[src/rtl/jtag_types_pkg.sv]
// Shared types and field offsets for the JTAG-to-AHB access register.
// Holds the request word layout and the status word bit indices.
package jtag_types_pkg;

    typedef enum logic [1:0] {
        SIZE_BYTE  = 2'd0,
        SIZE_HALF  = 2'd1,
        SIZE_WORD  = 2'd2,
        SIZE_DWORD = 2'd3
    } ahb_size_t;

    // Request word layout, LSB first
    localparam int RW_BIT   = 0;
    localparam int SIZE_LSB = 1;
    localparam int SIZE_W   = 2;
    localparam int AI_BIT   = 3;
    localparam int ADDR_LSB = 4;

    // Status word bit indices loaded on capture
    localparam int ST_RESP_VALID = 0;
    localparam int ST_OVERFLOW   = 1;
    localparam int ST_WFULL      = 2;
    localparam int ST_ERR        = 3;

    function automatic int size_bits(input ahb_size_t size);
        return 8 << size;
    endfunction

endpackage

[src/rtl/jtag_size_check.sv]
// Combinational check that an AHB transfer size fits the configured data
// width, plus the byte step used for auto-incremented addresses.
module jtag_size_check
    import jtag_types_pkg::*;
#(
    parameter int ADDR_W = 32,
    parameter int DATA_W = 32
) (
    input  ahb_size_t         i_size,
    output logic              o_legal,
    output logic [ADDR_W-1:0] o_step
);

    always_comb begin
        // NOTE: every output gets a default first so no path can infer a latch.
        o_legal = 1'b0;
        o_step  = '0;
        o_legal = (size_bits(i_size) <= DATA_W);
        o_step  = ADDR_W'(1) << i_size;
    end

endmodule

[src/rtl/ahb_jtag_access_reg.sv]
// JTAG data register carrying AHB requests into the request FIFO and
// returning responses on capture. Macro AHB_JTAG_AUTOINC_EN enables ai.
module ahb_jtag_access_reg
    import jtag_types_pkg::*;
#(
    parameter int ADDR_W = 32,
    parameter int DATA_W = 32,
    parameter int SR_W   = DATA_W + ADDR_W + 4
) (
    input  logic              TCK,
    input  logic              nTRST,
    input  logic              TDI,
    output logic              TDO,
    input  logic              tlr_reset,
    input  logic              dr_shift,
    input  logic              dr_capture,
    input  logic              dr_update,
    input  logic              ahb_select,
    input  logic              wfull,
    output logic [SR_W-1:0]   parallel_out,
    output logic              winc,
    input  logic [DATA_W-1:0] rdata,
    input  logic              rempty,
    output logic              rinc
);

    localparam int DATA_LSB = ADDR_LSB + ADDR_W;

    logic [SR_W-1:0]   r_sr;
    logic [SR_W-1:0]   r_parallel_out;
    logic [ADDR_W-1:0] r_last_addr;
    logic              r_winc;
    logic              r_rinc;
    logic              r_overflow;
    logic              r_err;

    logic              w_upd;
    logic              w_cap;
    logic              w_shf;
    logic              w_legal;
    logic [ADDR_W-1:0] w_step;
    logic [ADDR_W-1:0] w_eff_addr;
    logic [SR_W-1:0]   w_update_word;
    logic [SR_W-1:0]   w_status_word;

    // Update wins over capture, capture over shift
    assign w_upd = ahb_select & dr_update;
    assign w_cap = ahb_select & dr_capture & ~dr_update;
    assign w_shf = ahb_select & dr_shift & ~dr_capture & ~dr_update;

    jtag_size_check #(
        .ADDR_W (ADDR_W),
        .DATA_W (DATA_W)
    ) u_size_check (
        .i_size  (ahb_size_t'(r_sr[SIZE_LSB +: SIZE_W])),
        .o_legal (w_legal),
        .o_step  (w_step)
    );

`ifdef AHB_JTAG_AUTOINC_EN
    always_comb begin
        w_eff_addr = r_sr[ADDR_LSB +: ADDR_W];
        if (r_sr[AI_BIT]) begin
            w_eff_addr = r_last_addr + w_step;
        end
    end
`else
    logic w_unused;
    assign w_unused   = ^{w_step, r_sr[AI_BIT]};
    assign w_eff_addr = r_sr[ADDR_LSB +: ADDR_W];
`endif

    always_comb begin
        w_update_word                      = r_sr;
        w_update_word[ADDR_LSB +: ADDR_W]  = w_eff_addr;
    end

    always_comb begin
        w_status_word                      = '0;
        w_status_word[ST_RESP_VALID]       = ~rempty;
        w_status_word[ST_OVERFLOW]         = r_overflow;
        w_status_word[ST_WFULL]            = wfull;
        w_status_word[ST_ERR]              = r_err;
        w_status_word[ADDR_LSB +: ADDR_W]  = r_last_addr;
        if (!rempty) begin
            w_status_word[DATA_LSB +: DATA_W] = rdata;
        end
    end

    always_ff @(posedge TCK or negedge nTRST) begin
        if (!nTRST) begin
            // NOTE: sequential state uses non-blocking assignments only, so every
            // register samples the pre-edge values of its neighbours.
            r_sr           <= '0;
            r_parallel_out <= '0;
            r_last_addr    <= '0;
            r_winc         <= 1'b0;
            r_rinc         <= 1'b0;
            r_overflow     <= 1'b0;
            r_err          <= 1'b0;
        end else if (tlr_reset) begin
            r_sr           <= '0;
            r_parallel_out <= '0;
            r_last_addr    <= '0;
            r_winc         <= 1'b0;
            r_rinc         <= 1'b0;
            r_overflow     <= 1'b0;
            r_err          <= 1'b0;
        end else begin
            r_winc <= 1'b0;
            r_rinc <= 1'b0;
            if (w_upd) begin
                r_parallel_out <= w_update_word;
                if (!w_legal) begin
                    r_err <= 1'b1;
                end else if (wfull) begin
                    r_overflow <= 1'b1;
                end else begin
                    r_winc      <= 1'b1;
                    r_last_addr <= w_eff_addr;
                end
            end else if (w_cap) begin
                // Status bits are read-to-clear
                r_sr       <= w_status_word;
                r_rinc     <= ~rempty;
                r_overflow <= 1'b0;
                r_err      <= 1'b0;
            end else if (w_shf) begin
                r_sr <= {TDI, r_sr[SR_W-1:1]};
            end
        end
    end

    assign TDO          = r_sr[0];
    assign parallel_out = r_parallel_out;
    assign winc         = r_winc;
    assign rinc         = r_rinc;

endmodule

[config.mk]
export PLATFORM = asap7
export DESIGN_NAME = ahb_jtag_access_reg
export DESIGN_NICKNAME = d
export VERILOG_FILES = /design/src/rtl/jtag_types_pkg.sv /design/src/rtl/jtag_size_check.sv /design/src/rtl/ahb_jtag_access_reg.sv
export SDC_FILE = /design/constraint.sdc
export NUM_CORES = 1
export LEC_CHECK = 0
export BUFFER_PORTS_ARGS = -buffer_cell BUFx2_ASAP7_75t_R
export CORE_MARGIN = 1
export CORE_UTILIZATION = 30
export CORNER = BC
export DETAILED_ROUTE_END_ITERATION = 6
export MAX_ROUTING_LAYER = M5
export SYNTH_ARGS = -nofsm -noshare
export SYNTH_HDL_FRONTEND = slang
export SYNTH_HIERARCHICAL = 1
export SYNTH_MINIMUM_KEEP_SIZE = 0
export SYNTH_SLANG_ARGS = --single-unit
[constraint.sdc]
# times in ps, capacitances in fF
create_clock -name TCK -period 230 [get_ports TCK]
set_input_delay 23 -clock TCK [delete_from_list [all_inputs] [get_ports TCK]]
set_output_delay 23 -clock TCK [all_outputs]
set_load 10 [all_outputs]
==> results of run 1 <==
-- per-stage QoR --
step                       util  area (um^2)  hold WS, ps  std cells  setup WS, ps
final                     0.393          137         2.55       1121          36.2
after floorplan               -          113         6.10        758          51.8
after global routing      0.393          137        0.951       1121          32.2
after global placement    0.355          124         36.5        981          46.7
after CTS                 0.392          137       0.0817       1116          40.1
after detailed placement  0.355          124         36.8        981          43.6
-- sequential cells by signal, summed over array words and instances (netlist names) --
signal / cells
parallel_out: 68
r_err: 1
r_last_addr: 32
r_overflow: 1
r_sr: 68
rinc: 1
winc: 1
-- worst max-delay path, cell delays in order, from the launching register on --
cell and delay [ps]:
DFFASRHQNx1 46, INVx1 16, AND2x4 18, INVx4 5, AND4x1 13, OR2x2 28, BUFx3 29, OAI22x1 15
-- worst min path at each step --
stage                                  end  slack, ps       from
3_3_place_gp             r_err$_DFFE_PN0P_         37  tlr_reset
4_1_cts               r_sr[63]$_DFFE_PN0P_       0.08  rdata[27]
3_5_place_dp             r_err$_DFFE_PN0P_         37  tlr_reset
6_report                 r_err$_DFFE_PN0P_          3  dr_update
2_1_floorplan  parallel_out[0]$_DFFE_PN0P_          6      nTRST
5_1_grt             r_overflow$_DFFE_PN0P_          1      wfull
-- power groups by stage --
stage                     clock network [mW]  logic [mW]  registers, mW
after global routing                    1.01       0.207          0.630
after floorplan                            0       0.108          0.645
after CTS                              0.975       0.194          0.630
after detailed placement                   0       0.162          0.646
after global placement                     0       0.161          0.646
final                                  0.957       0.196          0.630
-- metal layers --
metal	wire, um	track usage	vias to the layer above
M7	0	-	-
M1	-	-	2627
M5	80	0.0201	0
M2	856	0.147	4220
M3	1130	0.132	402
M4	180	0.0186	88
M6	0	-	0
-- final cells by class --
class | count | area [um^2] | share of cell area
tie cells | 172 | 7.52 | 0.0549
multi-input cells | 189 | 28.8 | 0.210
clock buffers | 21 | 3.98 | 0.0290
repair buffers | 238 | 18.4 | 0.135
well taps | 138 | 4.02 | 0.0294
inverters | 181 | 7.96 | 0.0581
flip-flops and latches | 172 | 65.2 | 0.476
clock inverters | 10 | 1.18 | 0.00862
==> flow_metrics.tcl, run 1 <==
set metrics [dict create \
    status "complete, no violations" \
    cp-start-kind "flop" \
    antennaDiodeCount 0 \
    start_util 0.303 \
    hold_buffers 104 \
    critPathCapture "r_last_addr[10]$_DFFE_PN0P_" \
    worst_r2r_path_depth 7 \
    die_w_um 20.8 \
    worstReg2RegEnd "r_last_addr[10]$_DFFE_PN0P_" \
    seqPwrFrac 0.353 \
    min_period_ps 194 \
    final_common_cell "BUFx2" \
    cts.clk_slew.worst_paths_ps 13 \
    wl_um 2250 \
    core_um2 349 \
    p_int_mw 1.20 \
    cts_root_buf "BUFx4" \
    final_cell_mix "BUFx2 (222), INVx1 (180), DFFASRHQNx1 (172), TIEHIx1 (172), OAI22x1 (100)" \
    power.density_nw_per_um2 13000 \
    netSwitchingFraction 0.328 \
    reg2reg_from "r_sr[1]$_DFFE_PN0P_" \
    yosysWarnings 33 \
    slew_headroom 0.585 \
    detail-route-antenna-nets 0 \
    io_pins 113 \
    fin_worst_skew_ps 3.85 \
    grt_pass1_wl_um 3610 \
    ff2ff_setup_slack_ps 36 \
    finalPower_mw 1.78 \
    vias_per_cell 6.55 \
    drv_cap 0 \
    cts_setup_buffers 0 \
    fill_cells 1659 \
    leakagePower_nw 56.0 \
    startpoint "r_sr[1]$_DFFE_PN0P_" \
    whs_path_depth 5 \
    hpwlAfterDp_um 1490 \
    finalSetupViolations 0 \
    cts_resized 0 \
    cts_inserted_buffers 17 \
    worstPathArrival_ps 240 \
    drive_gt1_frac 0.351 \
    syn_inst 588 \
    area_growth_syn_to_layout_pct 29.7 \
    wl_per_cell_um 2.01 \
    grt_overflow_total 0 \
    ir_drop_mv 5.43 \
    rsz0062_at_grt "false" \
    cts.path.max_buffers 2 \
    cts_htree_levels 4 \
    die_y_um 20.8 \
    crit_required_ps 277 \
    grt_max_degree 69 \
    worstPathMaxFanout 12 \
    drtIter0Drc 154 \
    netlist_area_um2 106 \
    track_usage 0.0846 \
    hold_viol_final 0 \
    fin_tns_setup_ps 0 \
    dieArea_um2 431 \
    max_freq_mhz 5160 \
    gp_congestion 0.569 \
    clock_latency_ps 64 \
    via_count 7337 \
    maxSlewViolCount 0 \
    min_path_type "input port to flop" \
    switchingPower_mw 0.585 \
    cts_tree "done" \
    drc_errors 0 \
    fin_nets 1013 \
    comb_power_share 0.110 \
    endpoint_kind "flop" \
    rows 69 \
    first_global_vias 7007 \
    fin_crit_sh 0.843 \
    clkSinkCount 172 \
    io_buffers 112 \
    drtPass1Iterations 4 \
    worst_slew_pin_slew_ps 133 \
    p_clk_frac 0.537 \
    crit_type "flop to flop" \
    syn-mean-instance-area_um2 0.180 \
]
(Power assumes the default switching activity.)
==> run 2, diff against run 1 <==
Clock period 230 ps to 185 ps, I/O delays scaled along.
==> flow_metrics.tcl, run 2 (synthesis gave the netlist of run 1 again) <==
set metrics [dict create \
    status "complete, no violations" \
    via_count 7505 \
    gp_congestion 0.567 \
    io_buffers 112 \
    wl_per_cell_um 2.01 \
    crit_type "flop to flop" \
    worst_slew_pin_slew_ps 99.4 \
    rsz0062_at_grt "false" \
    drtIter0Drc 243 \
    final_common_cell "BUFx2" \
    cts.path.max_buffers 2 \
    area_growth_syn_to_layout_pct 32.0 \
    first_global_vias 7000 \
    clkSinkCount 172 \
    dp_cells 992 \
    final_cell_mix "BUFx2 (224), INVx1 (180), DFFASRHQNx1 (172), TIEHIx1 (172), OAI22x1 (100)" \
    min_period_ps 180 \
    dieArea_um2 431 \
    hold_end "rinc$_DFF_PN0_" \
    ff2ff_setup_slack_ps 5 \
    ir_drop_mv 6.57 \
    route.m3.wl_um 1140 \
    wl_m2_um 877 \
    clock_latency_ps 65 \
    min_path_type "input port to flop" \
    worstReg2RegEnd "r_last_addr[14]$_DFFE_PN0P_" \
    hpwlAfterDp_um 1540 \
    critPathMostFrequentCell "INVx1" \
    fin_crit_sh 0.973 \
    whs_path_depth 4 \
    slew_headroom 0.689 \
    final_util 0.399 \
    vias_per_cell 6.60 \
    start_util 0.303 \
    drtPass1Iterations 4 \
    cts.clk_slew.worst_paths_ps 15 \
    maxSlewViolCount 0 \
    grt_max_degree 54 \
    drive_gt1_frac 0.361 \
    worstPathArrival_ps 228 \
    cpLargestDelayFamily "buffers and inverters" \
    cts_tree "done" \
    drv_cap 0 \
    fin_nets 1028 \
    hold_viol_final 0 \
    core_um2 349 \
    fin_worst_skew_ps 4.36 \
    detail-route-antenna-nets 0 \
    wl_um 2290 \
    path_depth 7 \
    cts_root_buf "BUFx4" \
    cp-start-kind "flop" \
    layout.cells.non_filler 1137 \
    cts_setup_buffers 0 \
    hold_start "rempty" \
    power.density_nw_per_um2 16100 \
    worstPathMaxFanout 18 \
    fin_tns_setup_ps 0 \
    cts_htree_levels 4 \
    grt_pass1_wl_um 3630 \
    cp_slowest_stage_delay_ps 46 \
    worst-path-buf-inv 4 \
    cp_cell_sequence "INVx1 -> AND2x4 -> INVx4 -> INVx1 -> OR3x1 -> BUFx6f -> OAI22x1" \
    finalSetupViolations 0 \
    worst_r2r_path_depth 7 \
    die_w_um 20.8 \
    max_freq_mhz 5550 \
    grt_overflow_total 0 \
    antennaDiodeCount 0 \
    cp_slowest_cell "DFFASRHQNx1" \
    leakagePower_nw 57.0 \
    die_y_um 20.8 \
    cts_inserted_buffers 17 \
    routed-wl-m4_um 185 \
    drc_errors 0 \
    endpoint_kind "flop" \
    reg2reg_from "r_sr[2]$_DFFE_PN0P_" \
    track_usage 0.0856 \
    io_pins 113 \
    crit_required_ps 233 \
    rows 69 \
]
run 2: layout make-up:
| cell class | count | area, um^2 |
|---|---|---|
| Fill cell | 1660 | 210 |
| Clock buffer | 18 | 3.54 |
| Multi-Input combinational cell | 189 | 28.8 |
| Timing Repair Buffer | 253 | 19.5 |
| Sequential cell | 172 | 65.2 |
| Tap cell | 138 | 4.02 |
| Tie cell | 172 | 7.52 |
| Clock inverter | 14 | 2.99 |
| Inverter | 181 | 7.96 |
run 2: worst max-delay path by stage:
stage | start | to | slack (ps)
5_1_grt | r_sr[2]$_DFFE_PN0P_ | r_last_addr[6]$_DFFE_PN0P_ | 0.09
4_1_cts | r_sr[0]$_DFFE_PN0P_ | TDO | 8
6_report | r_sr[2]$_DFFE_PN0P_ | r_last_addr[14]$_DFFE_PN0P_ | 5
2_1_floorplan | r_sr[1]$_DFFE_PN0P_ | r_last_addr[10]$_DFFE_PN0P_ | 7
3_3_place_gp | r_sr[2]$_DFFE_PN0P_ | r_last_addr[26]$_DFFE_PN0P_ | 15
3_5_place_dp | r_sr[2]$_DFFE_PN0P_ | r_last_addr[27]$_DFFE_PN0P_ | 13
run 2: power breakdown:
| group | internal (mW) | leakage (nW) | switching, mW |
|---|---|---|---|
| clock network | 0.599 | 4.58 | 0.620 |
| logic | 0.0808 | 35.3 | 0.166 |
| registers | 0.776 | 17.1 | 0.00693 |
run 2: per-stage QoR:
step	setup slack, ps	hold slack, ps	total power, mW	area [um^2]
final	4.94	0.799	2.25	139
after global routing	0.0946	0.434	2.32	139
after CTS	8.19	0.0103	2.27	139
after detailed placement	13.5	27.3	1.01	125
after global placement	14.9	27.2	1.01	125
after floorplan	6.84	1.60	0.937	113
run 2: repair_timing:
action / CTS / global route
endpoints found under the hold margin: 212 / 1
resized for setup: 0 / 0
hold buffers: 112 / 1
run 2: metal layers:
| metal | up-vias | global-route usage | part of all wire |
|---|---|---|---|
| M7 | - | - | 0 |
| M1 | 2658 | - | - |
| M3 | 430 | 0.131 | 0.50 |
| M4 | 98 | 0.0198 | 0.081 |
| M5 | 0 | 0.0218 | 0.036 |
| M2 | 4319 | 0.149 | 0.38 |
| M6 | 0 | - | 0 |
run 2: tightest hold or removal path, cell delays in order:
cell and delay, ps:
BUFx2 10, INVx1 5, AND2x2 16, BUFx3 21
==> run 3, diff against run 2 <==
Settings changed: ABC_AREA from default to 1, CORE_MARGIN 1 to default, CTS_CLUSTER_SIZE from default to 40.
==> flow_metrics.tcl, run 3 <==
set metrics [dict create \
    fin_worst_skew_ps 3.89 \
    track_usage 0.0890 \
    path_depth 7 \
    fin_tns_setup_ps 0 \
    slew_headroom 0.678 \
    netlist_area_um2 131 \
    cts.clk_slew.worst_paths_ps 15 \
    grt_overflow_total 0 \
    final_common_cell "NAND2x1" \
    clock_latency_ps 64 \
    reg2reg_from "r_sr[1]$_DFFE_PN0P_" \
    gp_congestion 0.556 \
    yosysWarnings 33 \
    cp_slowest_cell "DFFASRHQNx1" \
    cts.path.max_buffers 2 \
    worst-path-buf-inv 3 \
    crit_type "flop to flop" \
    rows 77 \
    via_count 8932 \
    core_um2 433 \
    cp_cell_sequence "INVx1 -> NAND2x1 -> INVx1 -> NOR2x1 -> AO21x1 -> BUFx6f -> OAI22x1" \
    cpLargestDelayFamily "buffers and inverters" \
    rsz0062_at_grt "false" \
    wl_m2_um 1190 \
    syn-mean-instance-area_um2 0.149 \
    grt_max_degree 69 \
    dpl_worst_slack_ps 11.6 \
    max_freq_mhz 5690 \
    area_growth_syn_to_layout_pct 23.5 \
    final_cell_mix "NAND2x1 (220), BUFx2 (195), DFFASRHQNx1 (172), TIEHIx1 (172), INVx1 (146)" \
    maxSlewViolCount 0 \
    io_buffers 112 \
    first_global_vias 8306 \
    drtIter0Drc 213 \
    route.m3.wl_um 1440 \
    multiInputGateArea_um2 54.0 \
    routed-wl-m4_um 189 \
    cts_htree_levels 4 \
    final_util 0.372 \
    cts_root_buf "BUFx4" \
    drive_gt1_frac 0.230 \
    fin_ws_ps 9.12 \
    fin_nets 1276 \
    min_period_ps 176 \
    drc_errors 0 \
    die_w_um 22.9 \
    wl_um 2890 \
    ir_drop_mv 5.88 \
    syn_inst 879 \
    die_y_um 22.9 \
    hold_viol_final 0 \
    wl_per_cell_um 2.06 \
    hpwlAfterDp_um 1920 \
    finalSetupViolations 0 \
    highest_layer "M5" \
    crit_required_ps 233 \
    ff2ff_setup_slack_ps 9 \
    worstReg2RegEnd "r_last_addr[31]$_DFFE_PN0P_" \
    detail-route-antenna-nets 0 \
    startpoint "r_sr[1]$_DFFE_PN0P_" \
    worst_r2r_path_depth 7 \
    fill_cells 2113 \
    worstPathMaxFanout 20 \
    power.density_nw_per_um2 14300 \
    io_pins 113 \
    endpoint_kind "flop" \
    antennaDiodeCount 0 \
    dp_cells 1286 \
    vias_per_cell 6.38 \
    drtPass1Iterations 4 \
    status "complete, no violations" \
    leakagePower_nw 74.5 \
    cts_inserted_buffers 17 \
    min_path_type "input port to asynchronous set/reset pin" \
    cp-start-kind "flop" \
    fin_crit_sh 0.951 \
    worstPathArrival_ps 224 \
    dieArea_um2 523 \
    layout.cells.non_filler 1401 \
    cp_slowest_stage_delay_ps 43 \
    start_util 0.302 \
    clkSinkCount 172 \
    drv_cap 0 \
    cts_tree "done" \
    worst_slew_pin_slew_ps 103 \
    grt_pass1_wl_um 4570 \
    seqCellArea_um2 65.2 \
    finalPower_mw 2.31 \
    critPathMostFrequentCell "INVx1" \
]
[run 3: layout make-up]
type                            instances  share of cell area
Tap cell                              154              0.0278
Tie cell                              172              0.0466
Inverter                              147              0.0400
Multi-Input combinational cell        497               0.335
Sequential cell                       172               0.404
Timing Repair Buffer                  227               0.116
Clock buffer                           24              0.0269
Clock inverter                          8             0.00434
[run 3: worst max-delay path by stage]
stage / slack [ps] / endpoint
final: 9 / r_last_addr[31]$_DFFE_PN0P_
after global routing: 1 / r_last_addr[21]$_DFFE_PN0P_
after CTS: 8 / r_last_addr[28]$_DFFE_PN0P_
after detailed placement: 12 / r_last_addr[28]$_DFFE_PN0P_
after global placement: 12 / r_last_addr[29]$_DFFE_PN0P_
after floorplan: 2 / r_last_addr[10]$_DFFE_PN0P_
[run 3: layer usage]
metal	up-vias	track usage
M4	79	0.0185
M5	0	0.0170
M6	0	-
M7	-	-
M2	5136	0.163
M3	395	0.136
M1	3322	-
[run 3: what timing repair did]
item,CTS,global route
resized for setup,0,0
endpoints found under the hold margin,166,0
hold buffers,82,0
endpoints found under the setup margin,0,13
setup buffers,0,1
[run 3: worst min-delay path, delay by kind of cell]
family	cells	cell delay, ps
buf+inv	4	70
[run 3: per-stage QoR]
| stage | hold slack, ps | instance area, um^2 |
|---|---|---|
| floorplan | 1.60 | 138 |
| detailed placement | 30.3 | 150 |
| finish | 3.23 | 161 |
| global route | 1.76 | 161 |
| global placement | 29.8 | 150 |
| CTS | 0.786 | 161 |
[run 3: power breakdown]
group / total (mW) / internal (mW) / switching, mW / leakage [nW]
logic: 0.321 / 0.0911 / 0.230 / 52.9
registers: 0.764 / 0.763 / 0.00166 / 17.1
clock network: 1.22 / 0.666 / 0.558 / 4.54
total: 2.31 / 1.52 / 0.789 / 74.5
